==> src/rtl/b01_tx_pkg.sv <==
// b01_tx_pkg
// Shared definitions for the b01 serial operand transmitter:
//   - tx_state_t  : transmit FSM states
//   - DEF_WIDTH   : default operand/result width
//   - DEF_RESP_LAT: default LINE-to-OUTP_REG response latency
//   - cnt_width() : width of the per-transaction cycle counters
package b01_tx_pkg;

  typedef enum logic [1:0] {
    IDLE  = 2'd0,
    SEND  = 2'd1,
    DRAIN = 2'd2,
    DONE  = 2'd3
  } tx_state_t;

  localparam int DEF_WIDTH    = 8;
  localparam int DEF_RESP_LAT = 1;

  // Counters run up to WIDTH+RESP_LAT+1 inside one transaction, so this
  // width guarantees they never wrap.
  function automatic int cnt_width(input int width, input int resp_lat);
    return $clog2(width + resp_lat + 2);
  endfunction

  localparam int CNT_W = cnt_width(DEF_WIDTH, DEF_RESP_LAT);

endpackage

==> src/rtl/serial_capture.sv <==
// serial_capture
// Collects the serial result stream returned by b01 into a parallel word.
// A start pulse (the accept edge) clears the result and arms a window
// counter; samples are taken in cycles 1+RESP_LAT .. WIDTH+RESP_LAT after
// the accept edge, each one entering at the MSB so the first sample ends up
// in bit 0.
// Ports:
//   clock, reset_n : clock and synchronous active-low reset
//   start          : one-cycle pulse at the accept edge
//   outp_bit       : serial result bit (OUTP_REG)
//   ovf_bit        : overflow indication (OVERFLW_REG)
//   data           : captured result word
//   ovf            : sticky OR of ovf_bit over the window
module serial_capture
  import b01_tx_pkg::*;
#(
  parameter int WIDTH    = DEF_WIDTH,
  parameter int RESP_LAT = DEF_RESP_LAT
) (
  input  logic             clock,
  input  logic             reset_n,
  input  logic             start,
  input  logic             outp_bit,
  input  logic             ovf_bit,
  output logic [WIDTH-1:0] data,
  output logic             ovf
);

  localparam int CNT_W = cnt_width(WIDTH, RESP_LAT);
  localparam logic [CNT_W-1:0] WIN_FIRST = CNT_W'(1 + RESP_LAT);
  localparam logic [CNT_W-1:0] WIN_LAST  = CNT_W'(WIDTH + RESP_LAT);

  logic [CNT_W-1:0] win_cnt;   // cycle index since the accept edge
  logic             active;

  always_ff @(posedge clock) begin
    if (!reset_n) begin
      win_cnt <= '0;
      active  <= 1'b0;
      data    <= '0;
      ovf     <= 1'b0;
    end else if (start) begin
      // Value seen during cycle 1 after the accept edge.
      win_cnt <= CNT_W'(1);
      active  <= 1'b1;
      data    <= '0;
      ovf     <= 1'b0;
    end else if (active) begin
      if (win_cnt >= WIN_FIRST) begin
        data <= {outp_bit, data[WIDTH-1:1]};
        if (ovf_bit) begin
          ovf <= 1'b1;
        end
      end
      if (win_cnt == WIN_LAST) begin
        active  <= 1'b0;
        win_cnt <= '0;
      end else begin
        win_cnt <= win_cnt + 1'b1;
      end
    end
  end

endmodule

==> src/rtl/b01_serial_operand_tx.sv <==
// b01_serial_operand_tx
// Transmit-side companion for the b01 serial compare/add FSM. Accepts an
// operand pair over valid/ready, shifts both operands LSB-first onto
// LINE1/LINE2, and captures the returned OUTP_REG/OVERFLW_REG stream.
// Ports:
//   clock, reset_n       : clock and synchronous active-low reset
//   in_valid / in_ready  : operand handshake (ready only in IDLE)
//   in_a, in_b           : operands for LINE1 / LINE2
//   LINE1, LINE2         : registered serial operand bits to b01
//   OUTP_REG, OVERFLW_REG: serial result and overflow from b01
//   res_valid            : one-cycle pulse when res_data/res_ovf are final
//   res_data, res_ovf    : captured result word and sticky overflow
//   busy                 : high whenever the FSM is not IDLE
module b01_serial_operand_tx
  import b01_tx_pkg::*;
#(
  parameter int WIDTH    = DEF_WIDTH,
  parameter int RESP_LAT = DEF_RESP_LAT
) (
  input  logic             clock,
  input  logic             reset_n,
  input  logic             in_valid,
  output logic             in_ready,
  input  logic [WIDTH-1:0] in_a,
  input  logic [WIDTH-1:0] in_b,
  output logic             LINE1,
  output logic             LINE2,
  input  logic             OUTP_REG,
  input  logic             OVERFLW_REG,
  output logic             res_valid,
  output logic [WIDTH-1:0] res_data,
  output logic             res_ovf,
  output logic             busy
);

  localparam int CNT_W = cnt_width(WIDTH, RESP_LAT);
  localparam logic [CNT_W-1:0] SEND_LAST  = CNT_W'(WIDTH);
  localparam logic [CNT_W-1:0] DRAIN_LAST = CNT_W'(WIDTH + RESP_LAT);

  tx_state_t        state;
  logic [WIDTH-1:0] shift_a;
  logic [WIDTH-1:0] shift_b;
  logic [CNT_W-1:0] bit_cnt;   // cycle index since the accept edge
  logic             start;

  assign start    = in_valid && (state == IDLE);
  assign in_ready = (state == IDLE);
  assign busy     = (state != IDLE);

  always_ff @(posedge clock) begin
    if (!reset_n) begin
      state     <= IDLE;
      shift_a   <= '0;
      shift_b   <= '0;
      bit_cnt   <= '0;
      LINE1     <= 1'b0;
      LINE2     <= 1'b0;
      res_valid <= 1'b0;
    end else begin
      case (state)
        IDLE: begin
          res_valid <= 1'b0;
          LINE1     <= 1'b0;
          LINE2     <= 1'b0;
          if (in_valid) begin
            // Bit 0 goes out straight away so it is on the line in cycle 1.
            LINE1   <= in_a[0];
            LINE2   <= in_b[0];
            shift_a <= {1'b0, in_a[WIDTH-1:1]};
            shift_b <= {1'b0, in_b[WIDTH-1:1]};
            bit_cnt <= CNT_W'(1);
            state   <= SEND;
          end
        end
        SEND: begin
          bit_cnt <= bit_cnt + 1'b1;
          if (bit_cnt == SEND_LAST) begin
            LINE1 <= 1'b0;
            LINE2 <= 1'b0;
            if (RESP_LAT == 0) begin
              state     <= DONE;
              res_valid <= 1'b1;
            end else begin
              state <= DRAIN;
            end
          end else begin
            LINE1   <= shift_a[0];
            LINE2   <= shift_b[0];
            shift_a <= {1'b0, shift_a[WIDTH-1:1]};
            shift_b <= {1'b0, shift_b[WIDTH-1:1]};
          end
        end
        DRAIN: begin
          // The capture window closes at the edge ending cycle WIDTH+RESP_LAT.
          if (bit_cnt == DRAIN_LAST) begin
            state     <= DONE;
            res_valid <= 1'b1;
          end else begin
            bit_cnt <= bit_cnt + 1'b1;
          end
        end
        DONE: begin
          res_valid <= 1'b0;
          bit_cnt   <= '0;
          state     <= IDLE;
        end
        default: begin
          state <= IDLE;
        end
      endcase
    end
  end

  serial_capture #(
    .WIDTH   (WIDTH),
    .RESP_LAT(RESP_LAT)
  ) u_capture (
    .clock   (clock),
    .reset_n (reset_n),
    .start   (start),
    .outp_bit(OUTP_REG),
    .ovf_bit (OVERFLW_REG),
    .data    (res_data),
    .ovf     (res_ovf)
  );

endmodule

==> config.mk <==
export PLATFORM = asap7
export DESIGN_NAME = b01_serial_operand_tx
export DESIGN_NICKNAME = d
export VERILOG_FILES = /design/src/rtl/b01_tx_pkg.sv /design/src/rtl/serial_capture.sv /design/src/rtl/b01_serial_operand_tx.sv
export SDC_FILE = /design/constraint.sdc
export NUM_CORES = 1
export LEC_CHECK = 0
export ABC_AREA = 1
export BUFFER_PORTS_ARGS = -buffer_cell BUFx2_ASAP7_75t_R
export CAP_MARGIN = 20
export CORE_MARGIN = 2
export CORE_UTILIZATION = 60
export CORNER = BC
export CTS_BUF_LIST = BUFx16f_ASAP7_75t_R
export DETAILED_ROUTE_END_ITERATION = 8
export PLACE_DENSITY = 0.95
export SETUP_SLACK_MARGIN = 20.0
export SYNTH_ARGS = -nofsm -noshare
export SYNTH_HDL_FRONTEND = slang
export SYNTH_HIERARCHICAL = 1
export SYNTH_MINIMUM_KEEP_SIZE = 0
export SYNTH_SLANG_ARGS = --single-unit
==> constraint.sdc <==
# times in ps, capacitances in fF
create_clock -name clock -period 455 [get_ports clock]
set_input_delay 91 -clock clock [delete_from_list [all_inputs] [get_ports clock]]
set_output_delay 91 -clock clock [all_outputs]
set_load 0.5 [all_outputs]
# Yosys cells after proc, flatten, opt, wreduce, memory -nomap -nowiden
# Cells that the tools add are included.
dict set report word_totals {
  register_bits 39
  in_bits 21
  out_inout_bits 14
}
dict set report op_classes {
  addsub 2
  magnitude_cmp 1
  eq_ne 11
  muxes 27
  bitwise 1
  n_reduce_logical 14
}
# op count
set op_table {}
lappend op_table {{$mux W8} 4}
lappend op_table {{$pmux W8 S2} 2}
lappend op_table {{$pmux W4 S4} 1}
lappend op_table {{$eq A4 B4 Y1 const B} 3}
lappend op_table {{$mux W4} 3}
lappend op_table {{$mux W1} 10}
lappend op_table {{$ne A2 B2 Y1 const B} 5}
lappend op_table {{$reduce_and A3 Y1} 3}
lappend op_table {{$add A4 B1 Y4 const B} 2}
lappend op_table {{$pmux W2 S4} 1}
lappend op_table {{$reduce_bool A2 Y1} 4}
lappend op_table {{$mux W2} 3}
lappend op_table {{$pmux W1 S2} 3}
lappend op_table {{$reduce_and A2 Y1} 3}
lappend op_table {{$eq A2 B2 Y1 const B} 2}
lappend op_table {{$ge A4 B2 Y1 const B} 1}
lappend op_table {{$reduce_or A2 Y1} 2}
lappend op_table {{$eq A2 B1 Y1 const B} 1}
lappend op_table {{$logic_not A2 Y1} 1}
lappend op_table {{$logic_and A1 B1 Y1} 1}
lappend op_table {{$not A1 Y1} 1}

# Depth between registers and ports, before layout
# Gate-level depths: netlist (run 1).
dict set report depth {
  word_depth 4
  mapped_depth 8
  mapped_depth_nobuf 6
}

# By module
# The synthesis (run 1) kept the hierarchy.
# module n_inst cells_each area_each_um2 seq_area_each_um2
set by_module_without_submodules {}
lappend by_module_without_submodules {b01_serial_operand_tx 1 186 21.739 6.707}
lappend by_module_without_submodules {serial_capture 1 79 10.979 4.082}

# Worst setup path before layout (run 1)
# No wires, ideal clock.
dict set report synth_timing {
  path_type {input port to flip-flop}
  from {input in_valid}
  to {register u_capture.win_cnt[2]}
  setup_ps 15.3
  t_arrival_ps 178.6
  required_time_ps 439.7
  path_slack_ps 261.1
  cell_stages 6
  cell_sequence {INVx1 -> NOR2x2 -> NOR2x2 -> INVx2 -> AO21x1 -> NOR2x1}
}
dict set report synth_between {
  elab_chain_len 2
}
# item line
set synth_rtl {}
lappend synth_rtl {{from (decl)} b01_serial_operand_tx.sv:22} ;# input logic in_valid,
lappend synth_rtl {{$logic_and A1 B1 Y1} b01_serial_operand_tx.sv:46} ;# assign start = in_valid && (state == IDLE);
lappend synth_rtl {{net start} b01_serial_operand_tx.sv:44} ;# logic start;
lappend synth_rtl {{$reduce_or A2 Y1 (no line)} -}
lappend synth_rtl {{to (signal assigned)} serial_capture.sv:59} ;# win_cnt <= win_cnt + 1'b1;
lappend synth_rtl {{to (decl)} serial_capture.sv:33} ;# logic [CNT_W-1:0] win_cnt;
# The timed path passes the listed nets, and every way through them passes these cells.
# A chain may end at the register's enable or synchronous reset.

# Final worst setup path (run 1)
dict set report layout_timing {
  from {register state[1]}
  to {register shift_a[2]}
}
dict set report layout_between {
  elab_chain_len 3
}
# item line
set layout_rtl {}
lappend layout_rtl {{from (decl)} b01_serial_operand_tx.sv:40} ;# tx_state_t state;
lappend layout_rtl {{from (signal assigned)} b01_serial_operand_tx.sv:52} ;# state <= IDLE;
lappend layout_rtl {{from (signal assigned)} b01_serial_operand_tx.sv:72} ;# state <= SEND;
lappend layout_rtl {{from (signal assigned)} b01_serial_operand_tx.sv:81} ;# state <= DONE;
lappend layout_rtl {{$eq A2 B1 Y1 or $logic_not A2 Y1 (tied branches)} b01_serial_operand_tx.sv:60} ;# case (state)
lappend layout_rtl {{$ne A2 B2 Y1 (no line) or $reduce_bool A2 Y1 (tied branches)} -}
lappend layout_rtl {{$reduce_and A3 Y1 (no line)} -}
lappend layout_rtl {{to (signal assigned)} b01_serial_operand_tx.sv:69} ;# shift_a <= {1'b0, in_a[WIDTH-1:1]};
lappend layout_rtl {{to (signal assigned)} b01_serial_operand_tx.sv:89} ;# shift_a <= {1'b0, shift_a[WIDTH-1:1]};
lappend layout_rtl {{to (decl)} b01_serial_operand_tx.sv:41} ;# logic [WIDTH-1:0] shift_a;
# Parallel ways exist; a longest one is shown, timed or not.

==> results of run 1 <==
metal layers:
layer | wire length (um) | up-vias | share of wire [%]
M1 | - | 876 | -
M2 | 198 | 1078 | 38
M3 | 258 | 68 | 49
M7 | 0 | - | 0
M6 | 0 | 0 | 0
M5 | 25 | 0 | 4.8
M4 | 40 | 25 | 7.6
power by group through the flow:
stage               sequential, mW  clock (mW)  combinational (mW)
finish                       0.168       0.177               0.144
global placement             0.171           0               0.142
global route                 0.170       0.181               0.152
floorplan                    0.165           0               0.140
detailed placement           0.171           0               0.144
CTS                          0.169       0.177               0.145
worst max-delay path, delay by kind of cell, from the launching register on:
family          cells  cell delay [ps]
simple gates        3               77
compound gates      2               65
flops               1               58
buf+inv             1               16
final cells by class:
type,count,area [sq um],area share (%)
Clock buffer,6,1.92,5.14
Clock inverter,2,0.117,0.312
Inverter,47,2.17,5.81
Multi-Input combinational cell,169,18.4,49.2
Tap cell,52,1.52,4.05
Sequential cell,37,10.8,28.8
Timing Repair Buffer,34,2.48,6.63
cell families (layout without fill, tap and decap cells):
family                    count (synthesis)  after routing
xor gates and xnor gates                  2              2
and+or+nand+nor                          92             92
AOI/OAI and AO/OA                        75             75
DFF                                      37             37
buffers and inverters                    59             89
registers in the layout, indices dropped and copies added (netlist names):
signal	count
state	2
shift_b	7
LINE2	1
bit_cnt	4
u_capture/win_cnt	4
u_capture/active	1
u_capture/data	8
LINE1	1
shift_a	7
u_capture/ovf	1
res_valid	1
per-stage QoR:
stage | area, sq um | hold slack [ps] | total power [mW] | worst slack (ps)
global route | 37.4 | 38.8 | 0.502 | 211
finish | 37.4 | 36.1 | 0.489 | 219
detailed placement | 35.4 | 36.3 | 0.315 | 218
CTS | 37.4 | 36.6 | 0.491 | 221
floorplan | 32.7 | 35.2 | 0.304 | 261
global placement | 35.4 | 36.0 | 0.313 | 218
layout by cell type, fill, tap and decap left out, types with 4 or more instances in the layout:
cell type	netlist	final
INVx1	42	42
OAI21x1	38	38
DFFHQNx1	37	37
BUFx2	4	34
NAND2x1	32	32
NOR2x1	29	29
AOI21x1	25	25
NOR2x2	10	10
AO21x1	8	8
AND2x2	8	8
BUFx16f	0	6
INVx2	3	5
NAND3x1	4	4
path summary, 6_finish.rpt:
kind | cells past startpoint | slack (ps) | from | endpoint
worst min register to register | 1 | 36 | u_capture/ovf | u_capture/ovf
worst min-delay path | 1 | 36 | u_capture/ovf | u_capture/ovf
worst max-delay path | 6 | 219 | state[1] | shift_a[2]
worst max register to register | 6 | 219 | state[1] | shift_a[2]
==> reports/metrics.yaml, run 1 <==
detailedPlacementHpwl_um: 410
drt-initial-drc-count: 73
power_switching_mw: 0.166
post_route_cells_drive_above_1_share_pct: 25.8
max_slew_margin_pct: 39.9
ys_top_cells_by_count: "INVx1 (42), OAI21x1 (38), DFFHQNx1 (37)"
dieArea_sq_um: 130
holdCritPathClass: "flip-flop to flip-flop"
detail_route_antenna_nets: 0
cpMaxStageDelayCell: "DFFHQNx1"
floorplan.die.width_um: 11.4
timing.critical_path.arrival_ps: 256
required_ps: 476
synth_comb_area_leader: "simple AND/OR/NAND/NOR gates"
yosysWarningCount: 33
total_of_max_cap_violations: 0
cell_internal_pwr_mw: 0.323
filler_cell_count: 235
post-synth-top-area-fraction_pct: 33.0
final.min_clock_period_ps: 236
grt_first_pass_wirelength_um: 892
drt_first_pass_iters: 3
number_of_standard_cells_in_the_final_layout_excluding_fillers: 347
combinationalPowerShare_pct: 29.4
powerDensity_mw_per_mm2: 13100
cts_tree: "done"
synth-xor-area-share_pct: 0.980
postCtsHoldBufs: 0
setup.worst_path.end_class: "flip-flop"
grt_use_total_pct: 5.42
fin_nets: 315
synth.area.top_cells: "DFFHQNx1 (33%), OAI21x1 (14%), AOI21x1 (8.9%), NAND2x1 (8.6%), NOR2x1 (7.8%)"
status: "complete, no violations"
ctsLongestPathBuffers: 2
clk_transition_reported_paths_ps: 9
cts_repair_resize_count: 0
syn_to_final_growth_pct: 14.3
hold_viol_final: 0
grt_util_m2_pct: 11.0
synth_cell_types: 26
top_usage_layer: "M2"
tritoncts.num_buffers: 5
core_area_sq_um: 51.2
synth.ff_latch_count: 37
clock_tree.root_cell: "BUFx16f"
gp_congestion: 0.526
post-cts-setup-buffers: 0
cts-htree-levels: 2
critical_path.cell_chain: "INVx2, NOR2x1, OAI21x1, NAND2x2, OAI21x1, NOR2x1"
crit_type: "flip-flop to flip-flop"
final_min_period_over_clock_period_pct: 51.8
antenna_cells: 0
m3_routing_resource_usage_after_global_routing_pct: 10.7
grt_max_degree: 25
detail_route.drc_violations: 0
port_buffers: 34
clock-skew-final_ps: 2.04
largest_fanout_on_the_critical_path: 18
worst_skew_pair.late_latency_ps: 32
dp_cells: 339
power_leakage_nw: 21.5
share_of_the_synthesized_area_in_compound_gates_ao_oa_aoi_oai_pct: 26.1
power.sequential.fraction_pct: 34.5
grt_setup_unrepaired: "false"
drv_slew: 0
synth_cells: 265
worstMarginPinSlew_ps: 192
grt_pass1_vias: 2022
max_freq_mhz: 4240
rows: 26
initial_core_util_pct: 63.9
drt-total-wl_um: 523
die_height_um: 11.4
synth-adder-area-share_pct: 0
synthDominantAreaCellType: "DFFHQNx1"
max_stage_delay_ps: 58
fin_tns_setup_ps: 0
synth_simple_gate_area_share_pct: 29.2
dominantRegCellSynth: "DFFHQNx1"
ioPinCount: 35
avgSynthCellArea_sq_um: 0.123
detail_route.wl_per_cell_um: 1.51
total_nets_after_synthesis: 286
swShare_pct: 34.0
m4_usage_pct: 2.47
final_setup_violation_count: 0
routed-via-count: 2047
synthMostInstantiatedCell: "INVx1"
ir_worst_vdd_mv: 3.30
timing.critical_path.from_type: "flip-flop"
cts_sinks: 37
detail_route.vias_per_cell: 5.90
pwr-share-clk_pct: 36.2
grt_overflow_total: 0
synth.cell_area_sq_um: 32.7
finalCoreUtilization_pct: 73.1
postSynth.asyncResetShare_pct: 0
synth_seq_area_share_pct: 33.0
Note: power is estimated with default switching activity, not from simulation.
==> inputs of run 2 (changes only) <==
--- a/config.mk
+++ b/config.mk
@@ -9,11 +9,11 @@
 export BUFFER_PORTS_ARGS = -buffer_cell BUFx2_ASAP7_75t_R
 export CAP_MARGIN = 20
 export CORE_MARGIN = 2
-export CORE_UTILIZATION = 60
+export CORE_UTILIZATION = 52
 export CORNER = BC
 export CTS_BUF_LIST = BUFx16f_ASAP7_75t_R
 export DETAILED_ROUTE_END_ITERATION = 8
-export PLACE_DENSITY = 0.95
+export PLACE_DENSITY = 0.9
 export SETUP_SLACK_MARGIN = 20.0
 export SYNTH_ARGS = -nofsm -noshare
 export SYNTH_HDL_FRONTEND = slang
==> constraint.sdc (replaced) <==
# times in ps, capacitances in fF
create_clock -name clock -period 200 [get_ports clock]
set_input_delay 40 -clock clock [delete_from_list [all_inputs] [get_ports clock]]
set_output_delay 40 -clock clock [all_outputs]
set_load 0.5 [all_outputs]
==> run 2 against run 1 <==
  * Routed wire length increased by 1.7%
  * Largest power group is now registers
  * Critical path type unchanged
  * Sequential cell count unchanged
  * Die area increased by 9.9%
  * Clock power increased by 99%
  * Global-route usage decreased by 0.49 points
  * Highest routed layer unchanged
  * Total power increased by 120%
==> reports/metrics.yaml, run 2 (synthesis results as in run 1) <==
detailroute.wirelength.m3_um: 245
timing.critical_path.from_type: "flip-flop"
fin_tns_setup_ps: 0
gp_congestion: 0.515
port_buffers: 34
drv_slew: 0
grt_max_degree: 25
clk_transition_reported_paths_ps: 8
holdCritPathClass: "input port to flip-flop"
timing.critical_path.arrival_ps: 199
detail_route.wl_per_cell_um: 1.48
drt_first_pass_iters: 3
routed-via-count: 2091
worstMarginPinSlew_ps: 66.0
biggestRegsByFlops: "u_capture/data (8), shift_a (7), shift_b (7)"
clock_tree.root_cell: "BUFx16f"
largest-register: "u_capture/data"
grt_overflow_total: 0
syn_to_final_growth_pct: 16.8
grt_use_total_pct: 4.93
tritoncts.num_buffers: 5
cts_tree: "done"
ctsLongestPathBuffers: 2
clock-skew-final_ps: 2.43
hold_viol_final: 0
power_leakage_nw: 22.2
detail_route.vias_per_cell: 5.81
filler_cell_count: 295
layout_common_cells: "INVx1 (43), OAI21x1 (38), DFFHQNx1 (36), BUFx2 (34), NAND2x1 (33)"
layout.cells.most_common: "INVx1"
antenna_cells: 0
die_height_um: 11.9
detail_route.drc_violations: 0
grt_pass1_vias: 2049
dieArea_sq_um: 142
crit_type: "flip-flop to flip-flop"
max_freq_mhz: 5700
largest_fanout_on_the_critical_path: 9
largest_register_ff_count: 8
drt-initial-drc-count: 37
routed-wl-m4_um: 50
post_route_cells_drive_above_1_share_pct: 27.6
multi_input_comb_area_sq_um: 18.5
finalCoreUtilization_pct: 64.6
detail_route.wirelength.m2_um: 215
floorplan.die.width_um: 11.9
drt-total-wl_um: 532
detailedPlacementHpwl_um: 423
powerDensity_mw_per_mm2: 28200
seq_area_sq_um: 10.8
setup.worst_path.end_class: "flip-flop"
initial_core_util_pct: 55.3
grt_setup_unrepaired: "true"
detail_route_antenna_nets: 0
final.min_clock_period_ps: 175
total_of_max_cap_violations: 0
required_ps: 223
worst_skew_pair.late_latency_ps: 32
grt_first_pass_wirelength_um: 912
max_slew_margin_pct: 79.4
ioPinCount: 35
cts_sinks: 37
rows: 28
final_min_period_over_clock_period_pct: 87.7
core_area_sq_um: 59.2
fin_nets: 324
final_setup_violation_count: 0
status: "complete, no violations"
ir_worst_vdd_mv: 7.43
cts-htree-levels: 2
-- run 2: cell count changes in the layout (fill, tap and decap cells not counted), sizes merged --
| cell | delta |
|---|---|
| NAND2 | +1 |
| INV | +1 |
| BUF | +7 |
-- run 2: area by class of cell --
| type | instances | share of cell area, % |
|---|---|---|
| multi-input cells | 170 | 48.4 |
| repair buffers | 42 | 8.77 |
| clock inverters | 3 | 0.420 |
| inverters | 47 | 5.68 |
| clock buffers | 5 | 4.20 |
| flip-flops and latches | 37 | 28.3 |
| well taps | 56 | 4.27 |
-- run 2: worst paths after layout --
| check | startpoint | end | slack [ps] | depth (start not counted) |
|---|---|---|---|---|
| setup / recovery | state[0] | shift_a[3] | 25 | 6 |
| hold / removal | OUTP_REG | u_capture/data[7] | 24 | 3 |
| setup reg to reg | state[0] | shift_a[3] | 25 | 6 |
| hold reg to reg | u_capture/ovf | u_capture/ovf | 37 | 1 |
-- run 2: metrics by stage --
step / worst slack (ps) / hold WS, ps / total power, mW / std cells / instance area, sq um
6_report: 24.5 / 24.1 / 1.08 / 360 / 38.2
5_1_grt: 19.1 / 22.7 / 1.11 / 360 / 38.2
4_1_cts: 23.7 / 24.5 / 1.08 / 357 / 37.9
3_5_place_dp: 14.8 / 37.2 / 0.728 / 349 / 36.1
3_3_place_gp: 17.5 / 36.4 / 0.724 / 349 / 36.1
2_1_floorplan: 24.5 / 35.2 / 0.692 / 265 / 32.7
-- run 2: routing by layer --
layer | vias up | track usage (%) | share of wire (%)
M7 | - | 0 | 0
M5 | 0 | 1.70 | 3.9
M2 | 1086 | 10.9 | 40
M3 | 91 | 9.15 | 46
M6 | 0 | 0 | 0
M1 | 895 | - | -
M4 | 19 | 2.31 | 9.4
-- run 2: timing repair --
| action | 4_1_cts | 5_1_grt |
|---|---|---|
| hold buffers | 0 | 0 |
| setup endpoints to repair | 2 | 10 |
| setup buffers | 0 | 2 |
| cloned | 0 | 1 |
| gates resized for setup | 1 | 0 |
| hold endpoints to repair | 0 | 0 |
| pin swaps | 0 | 2 |
-- run 2: report_power, final --
part           leakage, nW  switching [mW]  internal (mW)  total, mW
logic                 14.4           0.219          0.127      0.347
registers             6.05          0.0373          0.343      0.381
clock network         1.71           0.121          0.231      0.352
-- run 2: worst max-delay path, cell delays in order, from the launching register on --
cell and delay [ps]:
DFFHQNx1 54, NAND2x2 18, NOR2x2 22, INVx4 18
NAND2x1 31, OAI21x1 12, NOR2x1 9
